===== src/rtl/spi_pkg.sv =====
// Shared SPI definitions: FSM state encoding, frame geometry and write-flag position.
package spi_pkg;

    localparam int SPI_WIDTH  = 8;
    localparam int SPI_CLKDIV = 4;

    localparam logic [2:0] IDLE  = 3'd0;
    localparam logic [2:0] SETUP = 3'd1;
    localparam logic [2:0] SHIFT = 3'd2;
    localparam logic [2:0] HOLD  = 3'd3;
    localparam logic [2:0] GAP   = 3'd4;

    function automatic int frame_bits(input int w);
        return 2 * w;
    endfunction

    // Frame bit carrying the write flag (MSB of the command byte, 1 = write).
    function automatic int wr_flag_bit(input int w);
        return 2 * w - 1;
    endfunction

endpackage


===== src/rtl/spi_clkgen.sv =====
// Half-period counter producing sclk plus one-cycle strobes for the edge that raises or lowers it.
module spi_clkgen #(
    parameter int CLKDIV = 4
) (
    input  logic clk_i,
    input  logic rst_i,
    input  logic en_i,
    input  logic launch_i,
    output logic rise_tick_o,
    output logic fall_tick_o,
    output logic sclk_o
);
    localparam int CW = $clog2(CLKDIV);
    localparam logic [CW-1:0] CNT_MAX = CW'(CLKDIV - 1);

    logic [CW-1:0] cnt_q, cnt_d;
    logic          sclk_q, sclk_d;
    logic          wrap_s;

    // Strobes are asserted in the cycle before the edge that moves sclk.
    always_comb begin
        wrap_s      = en_i && (cnt_q == CNT_MAX);
        rise_tick_o = launch_i || (wrap_s && !sclk_q);
        fall_tick_o = wrap_s && sclk_q;
        if (en_i && !wrap_s) begin
            cnt_d = cnt_q + CW'(1'b1);
        end else begin
            cnt_d = {CW{1'b0}};
        end
        if (rise_tick_o) begin
            sclk_d = 1'b1;
        end else if (fall_tick_o) begin
            sclk_d = 1'b0;
        end else begin
            sclk_d = sclk_q;
        end
    end

    // Counter and sclk registers.
    always_ff @(posedge clk_i or posedge rst_i) begin
        if (rst_i) begin
            cnt_q  <= {CW{1'b0}};
            sclk_q <= 1'b0;
        end else begin
            cnt_q  <= cnt_d;
            sclk_q <= sclk_d;
        end
    end

    assign sclk_o = sclk_q;

endmodule


===== src/rtl/spi_master.sv =====
// SPI mode-0 initiator: one {command, data} frame per accepted start, sequenced SETUP, SHIFT, HOLD, GAP.
// The GAP guarantees clkdiv cycles of cs high; a start on its last cycle chains straight into SETUP.
module spi_master
    import spi_pkg::*;
#(
    parameter int width  = SPI_WIDTH,
    parameter int clkdiv = SPI_CLKDIV
) (
    input  logic             clk,
    input  logic             reset,
    input  logic             start,
    input  logic             rw,
    input  logic [width-2:0] addr,
    input  logic [width-1:0] wdata,
    output logic             busy,
    output logic             done,
    output logic [width-1:0] rdata,
    output logic             sclk,
    output logic             cs,
    output logic             mosi,
    input  logic             miso
);
    localparam int FRAME_BITS = frame_bits(width);
    localparam int WR_BIT     = wr_flag_bit(width);
    localparam int BW         = $clog2(FRAME_BITS);
    localparam int CW         = $clog2(clkdiv);
    localparam logic [CW-1:0] WAIT_MAX = CW'(clkdiv - 1);
    localparam logic [BW-1:0] LAST_BIT = BW'(FRAME_BITS - 1);
    localparam logic [BW-1:0] RX_FIRST = BW'(width);

    logic [2:0]            state_q, state_d;
    logic [CW-1:0]         wait_q, wait_d;
    logic [BW-1:0]         bit_q, bit_d;
    logic [FRAME_BITS-1:0] tx_q, tx_d;
    logic [width-1:0]      rx_q, rx_d;
    logic [width-1:0]      rdata_q, rdata_d;
    logic                  rw_q, rw_d;
    logic                  busy_q, busy_d;
    logic                  cs_q, cs_d;
    logic                  mosi_q, mosi_d;
    logic                  done_q, done_d;

    logic [FRAME_BITS-1:0] frame_s;
    logic                  wait_done_s, launch_s, load_s;
    logic                  rise_tick_s, fall_tick_s, sclk_s;

    spi_clkgen #(.CLKDIV(clkdiv)) u_clkgen (
        .clk_i       (clk),
        .rst_i       (reset),
        .en_i        (state_q == SHIFT),
        .launch_i    (launch_s),
        .rise_tick_o (rise_tick_s),
        .fall_tick_o (fall_tick_s),
        .sclk_o      (sclk_s)
    );

    // Next-state logic for the frame sequencer, shift registers and pin registers.
    always_comb begin
        wait_done_s = (wait_q == WAIT_MAX);
        launch_s    = (state_q == SETUP) && wait_done_s;
        frame_s     = {rw, addr, rw ? wdata : {width{1'b0}}};
        load_s      = start && ((state_q == IDLE) || ((state_q == GAP) && wait_done_s));

        state_d = state_q;
        wait_d  = wait_q;
        bit_d   = bit_q;
        tx_d    = tx_q;
        rx_d    = rx_q;
        rdata_d = rdata_q;
        rw_d    = rw_q;
        busy_d  = busy_q;
        cs_d    = cs_q;
        mosi_d  = mosi_q;
        done_d  = 1'b0;

        if (load_s) begin
            state_d = SETUP;
            wait_d  = {CW{1'b0}};
            bit_d   = {BW{1'b0}};
            tx_d    = frame_s;
            rx_d    = {width{1'b0}};
            rw_d    = rw;
            busy_d  = 1'b1;
            cs_d    = 1'b0;
            mosi_d  = frame_s[WR_BIT];
        end else begin
            case (state_q)
                IDLE: begin
                    state_d = IDLE;
                end
                SETUP: begin
                    if (wait_done_s) begin
                        state_d = SHIFT;
                        wait_d  = {CW{1'b0}};
                    end else begin
                        wait_d  = wait_q + CW'(1'b1);
                    end
                end
                SHIFT: begin
                    // Only bits arriving during the data byte are kept.
                    if (rise_tick_s && (bit_q >= RX_FIRST)) begin
                        rx_d = {rx_q[width-2:0], miso};
                    end else begin
                        rx_d = rx_q;
                    end
                    if (fall_tick_s && (bit_q == LAST_BIT)) begin
                        state_d = HOLD;
                        bit_d   = {BW{1'b0}};
                        mosi_d  = 1'b0;
                    end else if (fall_tick_s) begin
                        bit_d   = bit_q + BW'(1'b1);
                        tx_d    = {tx_q[FRAME_BITS-2:0], 1'b0};
                        mosi_d  = tx_q[FRAME_BITS-2];
                    end else begin
                        bit_d   = bit_q;
                    end
                end
                HOLD: begin
                    if (wait_done_s) begin
                        state_d = GAP;
                        wait_d  = {CW{1'b0}};
                        cs_d    = 1'b1;
                        done_d  = 1'b1;
                        rdata_d = rw_q ? rdata_q : rx_q;
                    end else begin
                        wait_d  = wait_q + CW'(1'b1);
                    end
                end
                GAP: begin
                    if (wait_done_s) begin
                        state_d = IDLE;
                        wait_d  = {CW{1'b0}};
                        busy_d  = 1'b0;
                    end else begin
                        wait_d  = wait_q + CW'(1'b1);
                    end
                end
                default: begin
                    state_d = IDLE;
                    wait_d  = {CW{1'b0}};
                    bit_d   = {BW{1'b0}};
                    busy_d  = 1'b0;
                    cs_d    = 1'b1;
                    mosi_d  = 1'b0;
                end
            endcase
        end
    end

    // State and output registers.
    always_ff @(posedge clk or posedge reset) begin
        if (reset) begin
            state_q <= IDLE;
            wait_q  <= {CW{1'b0}};
            bit_q   <= {BW{1'b0}};
            tx_q    <= {FRAME_BITS{1'b0}};
            rx_q    <= {width{1'b0}};
            rdata_q <= {width{1'b0}};
            rw_q    <= 1'b0;
            busy_q  <= 1'b0;
            cs_q    <= 1'b1;
            mosi_q  <= 1'b0;
            done_q  <= 1'b0;
        end else begin
            state_q <= state_d;
            wait_q  <= wait_d;
            bit_q   <= bit_d;
            tx_q    <= tx_d;
            rx_q    <= rx_d;
            rdata_q <= rdata_d;
            rw_q    <= rw_d;
            busy_q  <= busy_d;
            cs_q    <= cs_d;
            mosi_q  <= mosi_d;
            done_q  <= done_d;
        end
    end

    assign busy  = busy_q;
    assign done  = done_q;
    assign rdata = rdata_q;
    assign sclk  = sclk_s;
    assign cs    = cs_q;
    assign mosi  = mosi_q;

endmodule

===== config.mk =====
export PLATFORM = ihp-sg13g2
export DESIGN_NAME = spi_master
export DESIGN_NICKNAME = d
export VERILOG_FILES = /design/src/rtl/spi_pkg.sv /design/src/rtl/spi_clkgen.sv /design/src/rtl/spi_master.sv
export SDC_FILE = /design/constraint.sdc
export NUM_CORES = 1
export LEC_CHECK = 0
export BUFFER_PORTS_ARGS = -buffer_cell sg13g2_buf_2
export CAP_MARGIN = 20
export CORE_ASPECT_RATIO = 0.9
export CORE_UTILIZATION = 30
export DETAILED_ROUTE_END_ITERATION = 8
export MAX_ROUTING_LAYER = Metal4
export SYNTH_ARGS = -nofsm -noshare
export SYNTH_HDL_FRONTEND = slang
export SYNTH_SLANG_ARGS = --single-unit

===== constraint.sdc =====
create_clock -name clk -period 1.55 [get_ports clk]
set_clock_uncertainty 0.15 [all_clocks]
set_input_delay 0 -clock clk [delete_from_list [all_inputs] [get_ports clk]]
set_output_delay 0 -clock clk [all_outputs]
set_load 0.03 [all_outputs]

* Yosys cells after proc, flatten, opt, wreduce, memory -nomap -nowiden
Cells that the tools add are included.
** Cells by class
- Add/sub/neg operators :: 3
- $lt $le $gt $ge :: 1
- Equal/unequal tests :: 17
- Multiplexer cells :: 37
- Bitwise operators :: 2
- Reductions and logical operators :: 30
** Operators by type and width (number)
- two-way mux 15 bit :: 4
- two-way mux 8 bit :: 4
- two-way mux 3 bit :: 5
- two-way mux 1 bit :: 12
- two-way mux 4 bit :: 3
- inequality test 3 bit (second input constant) :: 4
- one-hot mux 3 bit (4 select lines) :: 1
- OR reduction 4 bit :: 3
- logical AND 1 bit :: 9
- inequality test 2 x 1 -> 1 bit (second input constant) :: 4
- one-hot mux 4 bit (2 select lines) :: 1
- AND reduction 2 bit :: 4
- AND reduction 4 bit :: 2
- nonzero test 2 bit :: 4
- equality test 3 x 2 -> 1 bit (second input constant) :: 2
- two-way mux 2 bit :: 3
- one-hot mux 1 bit (2 select lines) :: 3
- adder 2 x 1 -> 2 bit (second input constant) :: 2
- adder 4 x 1 -> 4 bit (second input constant) :: 1
- equality test 2 bit (second input constant) :: 2
- equality test 4 bit (second input constant) :: 1
- >= comparator 4 bit (second input constant) :: 1
- inequality test 4 bit (second input constant) :: 1
- one-hot mux 2 bit (2 select lines) :: 1
- 10 further kinds :: 13
** Storage, ports and cells
- Register bits :: 48
- Bits of input ports :: 20
- Output and inout port bits :: 13
- Logic and storage cells :: 103

* Depth between registers and ports, before layout
Gate-level depths: netlist (run 1).
- Depth in word-level cells :: 8
- Mapped depth :: 8
- Depth with buffers taken out :: 5

* By module
Synthesis (run 1) repeated with hierarchy kept, for this count alone.
** Unflattened totals
- Cells, all modules :: 213
- Area total of the unflattened synthesis :: 4272.8 µm²
** Modules (own cells, without submodules)
- spi_master :: instances 1, cells an instance 200, area each 4038.8 µm², sequential area each 2204.5 µm²
- spi_clkgen :: instances 1, cells an instance 13, area each 234.1 µm², sequential area each 147.0 µm²

* Least setup slack after synthesis (run 1)
Ideal clock, no wire load.
- Path kind :: register -> register
- Start point :: register state_q[2]
- End point :: register rx_q[1]
- Library setup time :: 0.127 ns
- Data arrival time :: 1.014 ns
- Required time :: 1.273 ns
- Slack :: 0.259 ns
- Stages on the path, launching flop included :: 8
- Path buffers :: 2
- Clock period less this slack :: 1.291 ns
- Cells stage by stage :: dfrbpq_1 > buf_16 > nand2b_2 > nand2b_2 > nor4_2 > buf_8 > nand2_1 > a22oi_1
** On the way
- Cells in the longest elaborated chain, start to end :: 7
- Elaborated cells on any way between the ends :: 16
- Classes of those cells :: 3 x eq/ne; 1 x mux; 12 x reduce/logical
** Ends and longest elaborated chain
- start: declaration :: line spi_master.sv:31 : logic [2:0] state_q, state_d;
- start signal: assignment :: line spi_master.sv:165 : state_q <= state_d;
- equality test 3 x 2 -> 1 bit :: line spi_master.sv:50, spi_master.sv:87
- logical AND 1 bit :: line spi_clkgen.sv:22 : wrap_s = en_i && (cnt_q == CNT_MAX);
- logical AND 1 bit :: line spi_clkgen.sv:23 : rise_tick_o = launch_i || (wrap_s && !sclk_q);
- logical OR 1 bit :: line spi_clkgen.sv:23
- logical AND 1 bit :: line spi_master.sv:101 : if (rise_tick_s && (bit_q >= RX_FIRST)) begin
- nonzero test 2 bit (no line)
- AND reduction 2 bit (no line)
- end signal: assignment :: line spi_master.sv:157 : rx_q <= {width{1'b0}};
- end signal: assignment :: line spi_master.sv:169 : rx_q <= rx_d;
- end: declaration :: line spi_master.sv:35 : logic [width-1:0] rx_q, rx_d;
Several ways; a longest one is shown, not always the timed one.
A chain may end at the register's enable or synchronous reset.

* Final worst setup path (run 1)
- Start point :: register state_q[0]
- End point :: register tx_q[3]
** On the way
- Cells in the longest elaborated chain, start to end :: 6
- Elaborated cells on any way between the ends :: 14
- Classes of those cells :: 3 x eq/ne; 1 x mux; 10 x reduce/logical
** Ends and longest elaborated chain
- equality test 3 bit / equality test 3 x 2 -> 1 bit (equally long branches) :: line spi_master.sv:62, spi_master.sv:50, spi_master.sv:87
- logical AND 1 bit, on equally long branches :: line spi_master.sv:62, spi_clkgen.sv:22
- logical OR 1 bit / logical AND 1 bit (equally long branches) :: line spi_master.sv:62, spi_clkgen.sv:24
- logical AND 1 bit, on equally long branches :: line spi_master.sv:62, spi_master.sv:106
- inequality test 2 bit (no line) / nonzero test 2 bit (equally long branches)
- AND reduction 3 bit (no line)
- end signal: assignment :: line spi_master.sv:156 : tx_q <= {FRAME_BITS{1'b0}};
- end signal: assignment :: line spi_master.sv:168 : tx_q <= tx_d;
- end: declaration :: line spi_master.sv:34 : logic [FRAME_BITS-1:0] tx_q, tx_d;
Several ways; a longest one is shown, not always the timed one.

==> results, run 1 <==
- In this run the register-to-register setup slack is 0.13 ns.
- The count of nets left with antenna violations after detail routing is 0.
- For this block, the via count after detailed routing is 1777.
- The class of the most critical setup path is reg -> reg.
- The Metal2 global-route usage is 0.105.
- The via count normalized by instance count is 5.94.
- The maximum ir drop on the vdd rail is 0.00928 V.
- The number of violations of the max-capacitance limit is 0.
- The startpoint type of the worst setup path is a flip-flop.
- The worst endpoint data arrival time is 1.38 ns.
- Setup repair after global routing left no endpoint under its margin.
- The site row count is 29.
- Buffers inserted during clock tree synthesis total 9.
- The placement-stage worst setup slack is 0.159 ns.
- For this run, the total global-route usage over all layers was measured as 0.0612.
- At the end of routability-driven placement, the weighted congestion stood at 0.598.
- The sum of negative setup slack is 0 ns.
- The number of antenna violations at the first check in global routing came to 0.
- The buffer cell driving the clock tree root is sg13g2_buf_4.
- The residual overflow from global routing is 0.
- The core region is 13700 um2.
- The max-slew violation count is 0.
- In the routed design, unresolved DRC markers number 0.
- The actual transition at the worst max-transition pin is 0.257 ns.
- Across the placement rows, the number of tap cells is 0.
- The biggest fanout along the worst timing path is 7.
- After clock tree synthesis, the clock-pin slew on the worst setup and hold paths is 0.05 ns.
- For this run, the number of Yosys warnings is 1.
- The number of nets in the synthesized netlist is 241.
- Setup violations remaining at the end of the flow were counted as 0.
- The max-fanout violation count is 0.
- The power density over cell area is 790 nW/um2.
- The flip-flop and latch count after synthesis is 48.
- The area growth from synthesis to final layout is 19.2%.
- The final antenna diode count is 0.
- The count of different cell masters after synthesis is 28.
- The die covers 23700 um2.
- The number of placed I/O pins is 33.
- After the first detailed-routing iteration, the DRC count stood at 52.
- After detailed routing, the average wire length per cell comes to 24.1 um.
- The starting density of the core is 0.310.
- The post-synthesis cell area is 4230 um2.
- The routed design could run at a clock period as short as 1.42 ns.
- The worst setup slack after layout is 0.134 ns.
- The global routing Metal4 resource utilization is 0.
- For this design, the sink count on the clock tree is 48.
- The biggest area contributor in the post-synthesis netlist is sg13g2_dfrbpq_1.
- The share of layout cells above drive strength 1 is 0.181.
- The required time at the endpoint of the critical path is 1.51 ns.
- The type of destination of the critical path is a flip-flop.
- The flow ran to the end, and the final reports show no timing, DRC or antenna violations.
- Synthesis produced 221 cells.
- The number of global-route vias before repair is 1903.
- Entering global routing, the biggest net connects 9 pins.
- The maximum root-to-sink buffer count is 2.
- In this run the number of H-tree levels came out at 3.
- Dividing the final minimum period by the clock period gives 0.914.
- Once the clock tree was built, the setup fixing pass inserted 0 buffers.
- The die is 148 um tall.
- The min-delay analysis places its worst path in the category reg -> reg.
- In the global route stage, Metal3 resource usage came out at 0.0743.
- The share of synthesized area in the top cell type comes to 0.555.
- The first-pass GRT wire length is 11600 um.
- The maximum clock rate is 0.706 GHz.
- TritonCTS built the clock tree.
- For this run, the detailed router's first-pass iteration total came to 5.
- The sum of net half-perimeters after detailed placement is 5500 um.
- For this design the static power due to leakage is 569 nW.
- A synthesized cell averages 19.2 um2.
- The net total in the final layout is 321.
- The layer flagged by global routing as most heavily used is Metal2.
- During placement, the flow inserted port buffers numbering 32.
- The number of endpoints with negative hold slack in the final report is 0.
- The headroom to the max-slew limit is 0.898.
- The final wirelength is 7210 um.
- The proportion of synthesized chip area in sequential cells is 0.555.
- The commonest register cell after synthesis is sg13g2_dfrbpq_1.
- The source-to-sink clock delay at the later pin of the worst-skew pair is 0.24 ns.
- By area the synthesized netlist is led by sg13g2_dfrbpq_1 56%, sg13g2_mux2_1 13%, sg13g2_o21ai_1 4.9%.
- Measured along the x axis, the die boundary spans 160 um.
timing repair:
| item | in CTS | in global routing |
|---|---|---|
| endpoints found under the hold margin | 21 | 0 |
| hold buffers | 20 | 0 |
| gates resized for setup | 0 | 2 |
| endpoints found under the setup margin | 0 | 2 |
layout by cell type (no fill, tap or decap), types with 4 or more instances in the layout:
master,synthesis,routed
sg13g2_or2_1,4,4
sg13g2_nand2_1,26,25
sg13g2_a21oi_1,9,9
sg13g2_dfrbpq_1,48,48
sg13g2_buf_4,2,9
sg13g2_nand2b_1,10,10
sg13g2_buf_2,1,36
sg13g2_mux2_1,31,31
sg13g2_o21ai_1,23,23
sg13g2_nor2_1,13,13
sg13g2_dlygate4sd3_1,0,20
sg13g2_a22oi_1,12,12
sg13g2_inv_1,13,13
sg13g2_buf_1,4,22
through the flow:
stage	cells	power, mW	utilization	hold slack [ns]	instance area, um2
6_report	299	3.98	0.369	0.148	5050
2_1_floorplan	221	3.21	-	-0.0458	4230
3_5_place_dp	270	3.51	0.335	0.0315	4580
3_3_place_gp	270	3.48	0.335	0.0279	4580
4_1_cts	299	4.01	0.368	0.150	5040
5_1_grt	299	4.21	0.369	0.153	5050
cell type report:
| class | count | area (um2) |
|---|---|---|
| Clock buffer | 9 | 131 |
| Sequential cell | 48 | 2350 |
| Timing Repair Buffer | 78 | 813 |
| Inverter | 13 | 70.8 |
| Fill cell | 861 | 8630 |
| Multi-Input combinational cell | 151 | 1680 |
flip-flops by register name, indices dropped and copies added, names as in the netlist:
name / cells
rw_q: 1
cs: 1
rx_q: 8
done: 1
busy: 1
tx_q: 15
bit_q: 4
state_q: 3
rdata: 8
u_clkgen.sclk_o: 1
wait_q: 2
mosi: 1
u_clkgen.cnt_q: 2
cells by family after synthesis:
family / share of synthesized area
and+or+nand+nor: 0.144
DFF: 0.555
AOI/OAI and AO/OA: 0.109
muxes: 0.133
buffers and inverters: 0.0488
xor gates and xnor gates: 0.0103
path summary, 6_finish.rpt:
check,depth (start not counted),start,to
max,5,state_q[0]$_DFFE_PP0P_,tx_q[3]$_DFFE_PP0P_
min,1,u_clkgen.cnt_q[0]$_DFF_PP0_,u_clkgen.cnt_q[0]$_DFF_PP0_
max reg2reg,5,state_q[0]$_DFFE_PP0P_,tx_q[3]$_DFFE_PP0P_
min reg2reg,1,u_clkgen.cnt_q[0]$_DFF_PP0_,u_clkgen.cnt_q[0]$_DFF_PP0_
max in group asynchronous,5,reset,rx_q[4]$_DFFE_PP0P_
min in group asynchronous,3,reset,rx_q[1]$_DFFE_PP0P_
synth_stat cells, types with 4 or more instances:
master and instances:
sg13g2_dfrbpq_1 48, sg13g2_a22oi_1 12, sg13g2_nand2_1 26, sg13g2_inv_1 13
sg13g2_nor2_1 13, sg13g2_a21oi_1 9, sg13g2_mux2_1 31, sg13g2_nand2b_1 10
sg13g2_buf_1 4, sg13g2_o21ai_1 23, sg13g2_or2_1 4
report_power, final:
part / internal (mW) / total [mW] / switching [mW]
clock network: 0.214 / 0.473 / 0.259
logic: 0.533 / 1.10 / 0.564
registers: 2.23 / 2.41 / 0.180
routing by layer:
metal	routed length [um]	up-vias
Metal2	3760	808
Metal4	123	0
Metal3	3320	17
Metal1	-	952
Metal5	0	-
worst max-delay path, cell delays in order (launching register included):
cell	delay [ns]
sg13g2_dfrbpq_1	0.23
sg13g2_nand3b_1	0.20
sg13g2_nor2_1	0.18
sg13g2_a22oi_1	0.16
sg13g2_buf_1	0.21
sg13g2_mux2_1	0.17
Note: power is estimated with default switching activity, not from simulation.
==> run 2, diff against run 1 <==
Settings changed: CORE_UTILIZATION 30 to 45, PLACE_DENSITY set to 0.66.
==> run 2 against run 1 <==
  * Sequential share of layout area barely moved
  * Cell count fell by 0.33%
  * Critical path depth did not move
  * Non-clock buffer count fell by 1
  * Clock-buffer cell count did not move
  * Via count fell by 0.45%
  * First-iteration DRC count rose by 96%
  * Combinational power barely moved
  * Global-route usage rose by 2.0 points
  * Utilization rose by 20 points
  * Sequential power barely moved
  * Power fell by 0.35%
  * Largest power group unchanged
==> results, run 2 (same netlist as run 1, synthesis figures left out) <==
- Run status: completed (unchanged).
- The maximum root-to-sink buffer count is 2 (unchanged).
- The hold path startpoint is tx_q[0]$_DFFE_PP0P_ (was u_clkgen.cnt_q[0]$_DFF_PP0_).
- The post-detailed-route DRC marker count was 0 (unchanged).
- The static leakage power is 272 nW (was 569 nW).
- The chip width was 137 um (was 160 um).
- The number of global-route vias before repair is 1844 (was 1903).
- The total core area is 8850 um2 (was 13700 um2).
- The total clock buffers created by CTS was 9 (unchanged).
- The area growth from synthesis to final layout was 19.2% (about the same).
- The max-slew violation count is 0 (unchanged).
- The count of nets left with antenna violations after detail routing is 0 (unchanged).
- The net total in the final layout is 320 (was 321).
- The number of flip-flops under the largest register name is 15 (unchanged).
- The biggest fanout along the worst timing path is 5 (was 7).
- The residual overflow from global routing is 0 (unchanged).
- The startpoint type of the worst setup path is a flip-flop (unchanged).
- The total via count after detailed routing is 1769 (was 1777).
- The maximum ir drop on the vdd rail is 0.00646 V (was 0.00928 V).
- The die boundary height was 127 um (was 148 um).
- The count of filler cells inserted in the layout is 454 (was 861).
- Most frequent cells in the layout: 48 x sg13g2_dfrbpq_1, 35 x sg13g2_buf_2, 31 x sg13g2_mux2_1, 26 x sg13g2_nand2_1, 23 x sg13g2_o21ai_1 (was 48 x sg13g2_dfrbpq_1, 36 x sg13g2_buf_2, 31 x sg13g2_mux2_1, 25 x sg13g2_nand2_1, 23 x sg13g2_o21ai_1).
- The top register by number of flip-flops was tx_q (unchanged).
- The number of antenna violations at the first check in global routing is 0 (unchanged).
- The clock-pin transition on the worst setup and hold timing paths came to 0.05 ns (about the same).
- The share of the clock period used by the worst path came to 0.933 (was 0.914).
- The path category of the worst min-delay check is reg -> reg (unchanged).
- The final antenna diode count is 0 (unchanged).
- The wire length per cell is 23.4 um (was 24.1 um).
- The DRC marker count from the first detailed-route iteration was 102 (was 52).
- The first-pass GRT wire length is 11400 um (was 11600 um).
- The headroom to the max-slew limit was 0.884 (was 0.898).
- The starting density of the core came to 0.479 (was 0.310).
- The TritonCTS clock tree is built (unchanged).
- The via count normalized by instance count is 5.94 (about the same).
- The length of the first detailed-routing pass in iterations is 4 (was 5).
- The timing endpoint of the critical path is tx_q[0]$_DFFE_PP0P_ (was tx_q[3]$_DFFE_PP0P_).
- The max-fanout violation count is 0 (unchanged).
- The maximum level of the CTS H-tree is 3 (unchanged).
- The final weighted congestion in routability-driven placement is 0.621 (was 0.598).
- The power density over cell area was 786 nW/um2 (was 790 nW/um2).
- The total global routing track utilization is 0.0811 (was 0.0612).
- The number of placed I/O pins is 33 (unchanged).
- The number of endpoints with negative hold slack in the final report came to 0 (unchanged).
- The overall die area is 17400 um2 (was 23700 um2).
- The worst flop-to-flop path startpoint is wait_q[0]$_DFFE_PP0P_ (was state_q[0]$_DFFE_PP0P_).
- The maximum number of pins on one net before global-route repair is 9 (unchanged).
- The final wirelength was 6980 um (was 7210 um).
- Unrepaired setup endpoints after global routing: false (unchanged).
- The depth of the worst register-to-register path was 5 (unchanged).
- The site row count is 23 (was 29).
- The share of layout cells above drive strength 1 is 0.178 (was 0.181).
- The actual transition at the worst max-transition pin is 0.291 ns (was 0.257 ns).
- The worst setup slack after layout is 0.105 ns (was 0.134 ns).
- The worst reg2reg path endpoint is tx_q[0]$_DFFE_PP0P_ (was tx_q[3]$_DFFE_PP0P_).
- The internal reg-to-reg setup slack is 0.10 ns (was 0.13 ns).
- The number of cells on the worst hold path was 2 (was 1).
- The most common cell after layout, fill and taps aside is sg13g2_dfrbpq_1 (unchanged).
- The final-report setup violation count is 0 (unchanged).
- The worst endpoint data arrival time is 1.40 ns (was 1.38 ns).
- The beginning of the critical path is wait_q[0]$_DFFE_PP0P_ (was state_q[0]$_DFFE_PP0P_).
- The placement-stage worst setup slack is 0.165 ns (was 0.159 ns).
- The number of input and output port buffers inserted is 32 (unchanged).
- The sum of negative setup slack is 0 ns (unchanged).
- The shortest clock period the worst path allows after layout is 1.45 ns (was 1.42 ns).
- The buffer cell driving the clock tree root is sg13g2_buf_4 (unchanged).
- The number of tap cells added at floorplan was 0 (unchanged).
- The source-to-sink clock delay at the later pin of the worst-skew pair is 0.23 ns (was 0.24 ns).
- The class of the most critical setup path is reg -> reg (unchanged).
- The maximum clock rate was 0.692 GHz (was 0.706 GHz).
- The number of violations of the max-capacitance limit is 0 (unchanged).
- The required time at the endpoint of the critical path is 1.50 ns (was 1.51 ns).
- The total number of clock tree sinks came to 48 (unchanged).
- The type of destination of the critical path is a flip-flop (unchanged).
- The final hold slack is 0.141 ns (was 0.148 ns).
- The number of gates resized after CTS is 0 (unchanged).
- The sum of net half-perimeters after detailed placement was 5110 um (was 5500 um).
## run 2: cell types whose count changed in the layout (fill, tap and decap cells not counted)
cell / change
sg13g2_nand2_2: -1
sg13g2_buf_2: -1
sg13g2_nand2_1: +1
sg13g2_buf_1: -1
sg13g2_buf_8: +1
## run 2: layout make-up
type                    count  area [um2]  share of cell area
clock buffers               9         131              0.0259
inverters                  13        70.8              0.0140
multi-input cells         151        1680               0.332
flip-flops and latches     48        2350               0.466
repair buffers             77         820               0.162
## run 2: critical path: stages, from the launching register on
cell and delay, ns:
sg13g2_dfrbpq_1 0.23, sg13g2_nand2_1 0.13, sg13g2_a21oi_2 0.14, sg13g2_nand3_1 0.15, sg13g2_dlygate4sd3_1 0.44, sg13g2_o21ai_1 0.08
## run 2: report_power, final
group          internal (mW)  total (mW)  switching [mW]
logic                  0.532        1.11           0.575
clock network          0.213       0.462           0.248
registers               2.23        2.40           0.166
## run 2: timing repair
| item | CTS | global route |
|---|---|---|
| setup endpoints to repair | 0 | 1 |
| hold buffers | 20 | 0 |
| hold endpoints to repair | 24 | 0 |
| setup buffers | 0 | 2 |
## run 2: through the flow
stage / instances / util / power (mW) / area [um2]
6_report: 298 / 0.571 / 3.97 / 5050
5_1_grt: 298 / 0.571 / 4.17 / 5050
4_1_cts: 296 / 0.569 / 4.00 / 5030
3_5_place_dp: 267 / 0.517 / 3.50 / 4580
3_3_place_gp: 267 / 0.517 / 3.48 / 4580
2_1_floorplan: 221 / - / 3.21 / 4230
## run 2: how the worst min path moves through the flow
stage / end / slack, ns
2_1_floorplan: rx_q[0]$_DFFE_PP0P_ / -0.05
3_3_place_gp: rx_q[0]$_DFFE_PP0P_ / 0.03
3_5_place_dp: rx_q[0]$_DFFE_PP0P_ / 0.03
4_1_cts: tx_q[0]$_DFFE_PP0P_ / 0.14
5_1_grt: tx_q[0]$_DFFE_PP0P_ / 0.16
6_report: tx_q[0]$_DFFE_PP0P_ / 0.14
## run 2: routing by layer
| layer | share of wire | GRT usage | wire length (um) |
|---|---|---|---|
| Metal2 | 0.52 | 0.150 | 3640 |
| Metal3 | 0.47 | 0.0901 | 3270 |
| Metal4 | 0.011 | 0 | 76 |
| Metal5 | 0 | - | 0 |
==> run 3, diff against run 2 <==
Settings changed: PLACE_DENSITY 0.66 to 0.64, SYNTH_HIERARCHICAL set to 1.
==> run 3 against run 2 <==
  * Sequential share of layout area fell by 0.14 points
  * Non-clock buffer count did not move
  * Critical path type unchanged
  * Clock-buffer cell count grew 7
  * Via count shrank 7.0%
  * Sequential power about the same
  * Design area increased by 0.47%
  * First-iteration DRC count down 59%
  * Fmax down 1.4%
==> results, run 3 <==
- Run status: completed (unchanged).
- The actual transition at the worst max-transition pin was 0.267 ns (was 0.291 ns).
- The sum of Metal4 wire segment lengths after detailed routing is 66 um (was 76 um).
- The sum of negative setup slack is 0 ns (unchanged).
- The total clock buffers created by CTS is 9 (unchanged).
- The share of layout cells above drive strength 1 came to 0.216 (was 0.178).
- The filler-free cell count of the finished design is 296 (was 298).
- The wire length the detailed router placed on Metal2 is 3310 um (was 3640 um).
- The total core area is 9280 um2 (was 8850 um2).
- Critical path, cell by cell: buf_1, nor2_1, and2_1, and2_1, buf_4, mux2_1, mux2_2 (was nand2_1, a21oi_2, nand3_1, dlygate4sd3_1, o21ai_1).
- The timing endpoint of the critical path is tx_q[12]$_DFFE_PP0P_ (was tx_q[0]$_DFFE_PP0P_).
- The standard cell with the maximum stage delay on the critical path is sg13g2_dfrbpq_2 (was sg13g2_dlygate4sd3_1).
- The commonest register cell after synthesis is sg13g2_dfrbpq_1 (unchanged).
- The shortest clock period the worst path allows after layout is 1.47 ns (was 1.45 ns).
- The most numerous cell in the Yosys netlist is sg13g2_dfrbpq_1 (unchanged).
- The proportion of synthesized chip area in sequential cells came to 0.550 (was 0.555).
- The maximum number of pins on one net before global-route repair came to 9 (unchanged).
- The final-report setup violation count came to 0 (unchanged).
- The number of endpoints with negative hold slack in the final report is 0 (unchanged).
- The net total in the final layout is 311 (was 320).
- The maximum single-stage delay on the critical path is 0.21 ns (was 0.44 ns).
- The number of instances in the synthesized netlist is 213 (was 221).
- Most frequent cells in the layout: 46 x sg13g2_dfrbpq_1, 36 x sg13g2_buf_2, 31 x sg13g2_mux2_1, 29 x sg13g2_nand2_1, 26 x sg13g2_buf_1 (was 48 x sg13g2_dfrbpq_1, 35 x sg13g2_buf_2, 31 x sg13g2_mux2_1, 26 x sg13g2_nand2_1, 23 x sg13g2_o21ai_1).
- The TritonCTS clock tree is built (unchanged).
- The top register by number of flip-flops is tx_q (unchanged).
- The number of flip-flops under the largest register name came to 15 (unchanged).
- Unrepaired setup endpoints after global routing: false (unchanged).
- The worst setup slack after layout is 0.0843 ns (was 0.105 ns).
- The clock-pin transition on the worst setup and hold timing paths is 0.05 ns (about the same).
- The headroom to the max-slew limit is 0.894 (was 0.884).
- The DRC marker count from the first detailed-route iteration came to 42 (was 102).
- The biggest fanout along the worst timing path is 8 (was 5).
- The number of input and output port buffers inserted is 32 (unchanged).
- The total cell area at the placement stage is 4520 um2 (was 4580 um2).
- The length of the first detailed-routing pass in iterations is 4 (unchanged).
- The startpoint type of the worst setup path is a flip-flop (unchanged).
- The biggest area consumer among synthesized cells is sg13g2_dfrbpq_1 (unchanged).
- In this design, the critical path's most frequently occurring cell is sg13g2_and2_1.
- The share of Yosys cell area claimed by the top area cell type was 0.550 (was 0.555).
- The flip-flop and latch count after synthesis came to 48 (unchanged).
- The maximum level of the CTS H-tree is 3 (unchanged).
- The mean area per synthesized cell is 20.1 um2 (was 19.2 um2).
- The worst reg2reg path endpoint is tx_q[12]$_DFFE_PP0P_ (was tx_q[0]$_DFFE_PP0P_).
- The placement-stage worst setup slack is 0.0559 ns (was 0.165 ns).
- The max-fanout violation count is 0 (unchanged).
- The worst endpoint data arrival time is 1.43 ns (was 1.40 ns).
- The beginning of the critical path is state_q[1]$_DFFE_PP0P_ (was wait_q[0]$_DFFE_PP0P_).
- The wire length on Metal3 is 2960 um (was 3270 um).
- The share of the clock period used by the worst path is 0.946 (was 0.933).
- The site row count is 24 (was 23).
- The via count normalized by instance count is 5.56 (was 5.94).
- The max-slew violation count is 0 (unchanged).
- The source-to-sink clock delay at the later pin of the worst-skew pair came to 0.23 ns (about the same).
- The number of placed I/O pins is 33 (unchanged).
- The buffer cell driving the clock tree root was sg13g2_buf_4 (unchanged).
- The final antenna diode count is 0 (unchanged).
- The path category of the worst min-delay check was reg -> reg (unchanged).
- The final weighted congestion in routability-driven placement is 0.622 (was 0.621).
- The number of violations of the max-capacitance limit is 0 (unchanged).
- The count of different cell masters after synthesis is 29 (was 28).
- The chip width is 138 um (was 137 um).
- The class of the most critical setup path is reg -> reg (unchanged).
- The maximum ir drop on the vdd rail was 0.0125 V (was 0.00646 V).
- The overall die area came to 17600 um2 (was 17400 um2).
- The post-detailed-route DRC marker count is 0 (unchanged).
- Cell types occupying the most area after synthesis: sg13g2_dfrbpq_1 55%, sg13g2_mux2_1 13%, sg13g2_nand2_1 5.1% (was sg13g2_dfrbpq_1 56%, sg13g2_mux2_1 13%, sg13g2_o21ai_1 4.9%).
- The sum of net half-perimeters after detailed placement is 4620 um (was 5110 um).
- The type of destination of the critical path is a flip-flop (unchanged).
- The total of warnings raised by yosys is 4 (was 1).
- The internal reg-to-reg setup slack was 0.08 ns (was 0.10 ns).
- The worst flop-to-flop path startpoint is state_q[1]$_DFFE_PP0P_ (was wait_q[0]$_DFFE_PP0P_).
- The die boundary height is 127 um (about the same).
- The count of filler cells inserted in the layout is 501 (was 454).
- The count of nets left with antenna violations after detail routing is 0 (unchanged).
- The total via count after detailed routing is 1646 (was 1769).
- The starting density of the core is 0.461 (was 0.479).
- The number of tap cells added at floorplan is 0 (unchanged).
- The most common cell after layout, fill and taps aside is sg13g2_dfrbpq_1 (unchanged).
- The power density over cell area is 786 nW/um2 (about the same).
- The required time at the endpoint of the critical path came to 1.51 ns (was 1.50 ns).
- The first-pass GRT wire length is 10300 um (was 11400 um).
- The area growth from synthesis to final layout was 18.7% (was 19.2%).
- The total number of clock tree sinks was 48 (unchanged).
- The maximum clock rate is 0.682 GHz (was 0.692 GHz).
- The wire length per cell came to 21.4 um (was 23.4 um).
- Commonest cells post-synth: 48 x sg13g2_dfrbpq_1, 31 x sg13g2_mux2_1, 30 x sg13g2_nand2_1 (was 48 x sg13g2_dfrbpq_1, 31 x sg13g2_mux2_1, 26 x sg13g2_nand2_1).
- The depth of the worst register-to-register path is 7 (was 5).
- The maximum root-to-sink buffer count is 2 (unchanged).
- The static leakage power is 295 nW (was 272 nW).
- The residual overflow from global routing was 0 (unchanged).
- The total global routing track utilization is 0.0737 (was 0.0811).
- The final wirelength was 6340 um (was 6980 um).
- The final standard cell area without fillers is 5070 um2 (was 5050 um2).
- The number of global-route vias before repair is 1817 (was 1844).
- The number of placed instances, taps included is 255 (was 267).
- The post-synthesis cell area came to 4270 um2 (was 4230 um2).
- The number of nets in the synthesized netlist is 233 (was 241).
- The number of cells on the worst hold path is 1 (was 2).
- The number of antenna violations at the first check in global routing is 0 (unchanged).
[run 3: changes by cell type after synthesis, moves of 4 or more]
cell | previous run | this run
sg13g2_nand3_1 | 3 | 8
sg13g2_nand2b_1 | 10 | 1
sg13g2_nand2_1 | 26 | 30
sg13g2_nor2b_1 | 0 | 6
sg13g2_a22oi_1 | 12 | 2
sg13g2_nor2_1 | 13 | 4
sg13g2_and2_1 | 1 | 12
sg13g2_o21ai_1 | 23 | 19
sg13g2_mux2_2 | 0 | 5
[run 3: per-layer routing]
metal,GRT usage,share of wire,up-vias
Metal5,-,0,-
Metal2,0.130,0.52,718
Metal3,0.0861,0.47,14
Metal4,0,0.010,0
Metal1,-,-,914
[run 3: how the worst min path moves through the flow]
stage / to / slack, ns / start
final: u_clkgen/cnt_q[0]$_DFF_PP0_ / 0.14 / u_clkgen/cnt_q[0]$_DFF_PP0_
after global routing: u_clkgen/cnt_q[0]$_DFF_PP0_ / 0.15 / u_clkgen/cnt_q[0]$_DFF_PP0_
after CTS: u_clkgen/cnt_q[0]$_DFF_PP0_ / 0.14 / u_clkgen/cnt_q[0]$_DFF_PP0_
after detailed placement: tx_q[0]$_DFFE_PP0P_ / 0.04 / wdata[0]
after global placement: rx_q[0]$_DFFE_PP0P_ / 0.03 / miso
after floorplan: tx_q[0]$_DFFE_PP0P_ / -0.05 / rw
[run 3: timing repair]
item	CTS	global route
setup buffers	0	6
endpoints found under the hold margin	27	0
gates resized for setup	0	5
endpoints found under the setup margin	0	15
hold buffers	19	0
[run 3: logic make-up (layout without fill, tap and decap cells)]
| family | after synthesis | in the layout | synth area share |
|---|---|---|---|
| multiplexers | 36 | 36 | 0.155 |
| AND/OR/NAND/NOR | 70 | 70 | 0.141 |
| XOR/XNOR | 3 | 3 | 0.0102 |
| flip-flops | 48 | 48 | 0.550 |
| buffers and inverters | 21 | 104 | 0.0654 |
| AO/OA/AOI/OAI | 35 | 35 | 0.0777 |
[run 3: layout make-up]
class                      instances  area (um2)  area share
sequential                        48        2360       0.464
multi-input combinational        144        1650       0.326
timing repair buffer              77         818       0.161
clock buffer                      16         181      0.0358
inverter                          11        65.3      0.0129
[run 3: worst max-delay path: cells and delay by family, from the launching register on]
kind | cells | cell delay [ns]
buf+inv | 2 | 0.26
flops | 1 | 0.21
mux | 2 | 0.30
simple gates | 3 | 0.42
[run 3: where the power goes]
group	internal [mW]	switching, mW
logic	0.587	0.472
clock network	0.264	0.265
registers	2.23	0.165
total	3.09	0.901
[run 3: through the flow]
| step | power [mW] | util | hold WS, ns |
|---|---|---|---|
| 3_5_place_dp | 3.42 | 0.488 | 0.0357 |
| 4_1_cts | 3.98 | 0.541 | 0.138 |
| 3_3_place_gp | 3.41 | 0.488 | 0.0324 |
| 6_report | 3.99 | 0.547 | 0.136 |
| 5_1_grt | 4.19 | 0.547 | 0.154 |
| 2_1_floorplan | 3.26 | - | -0.0513 |
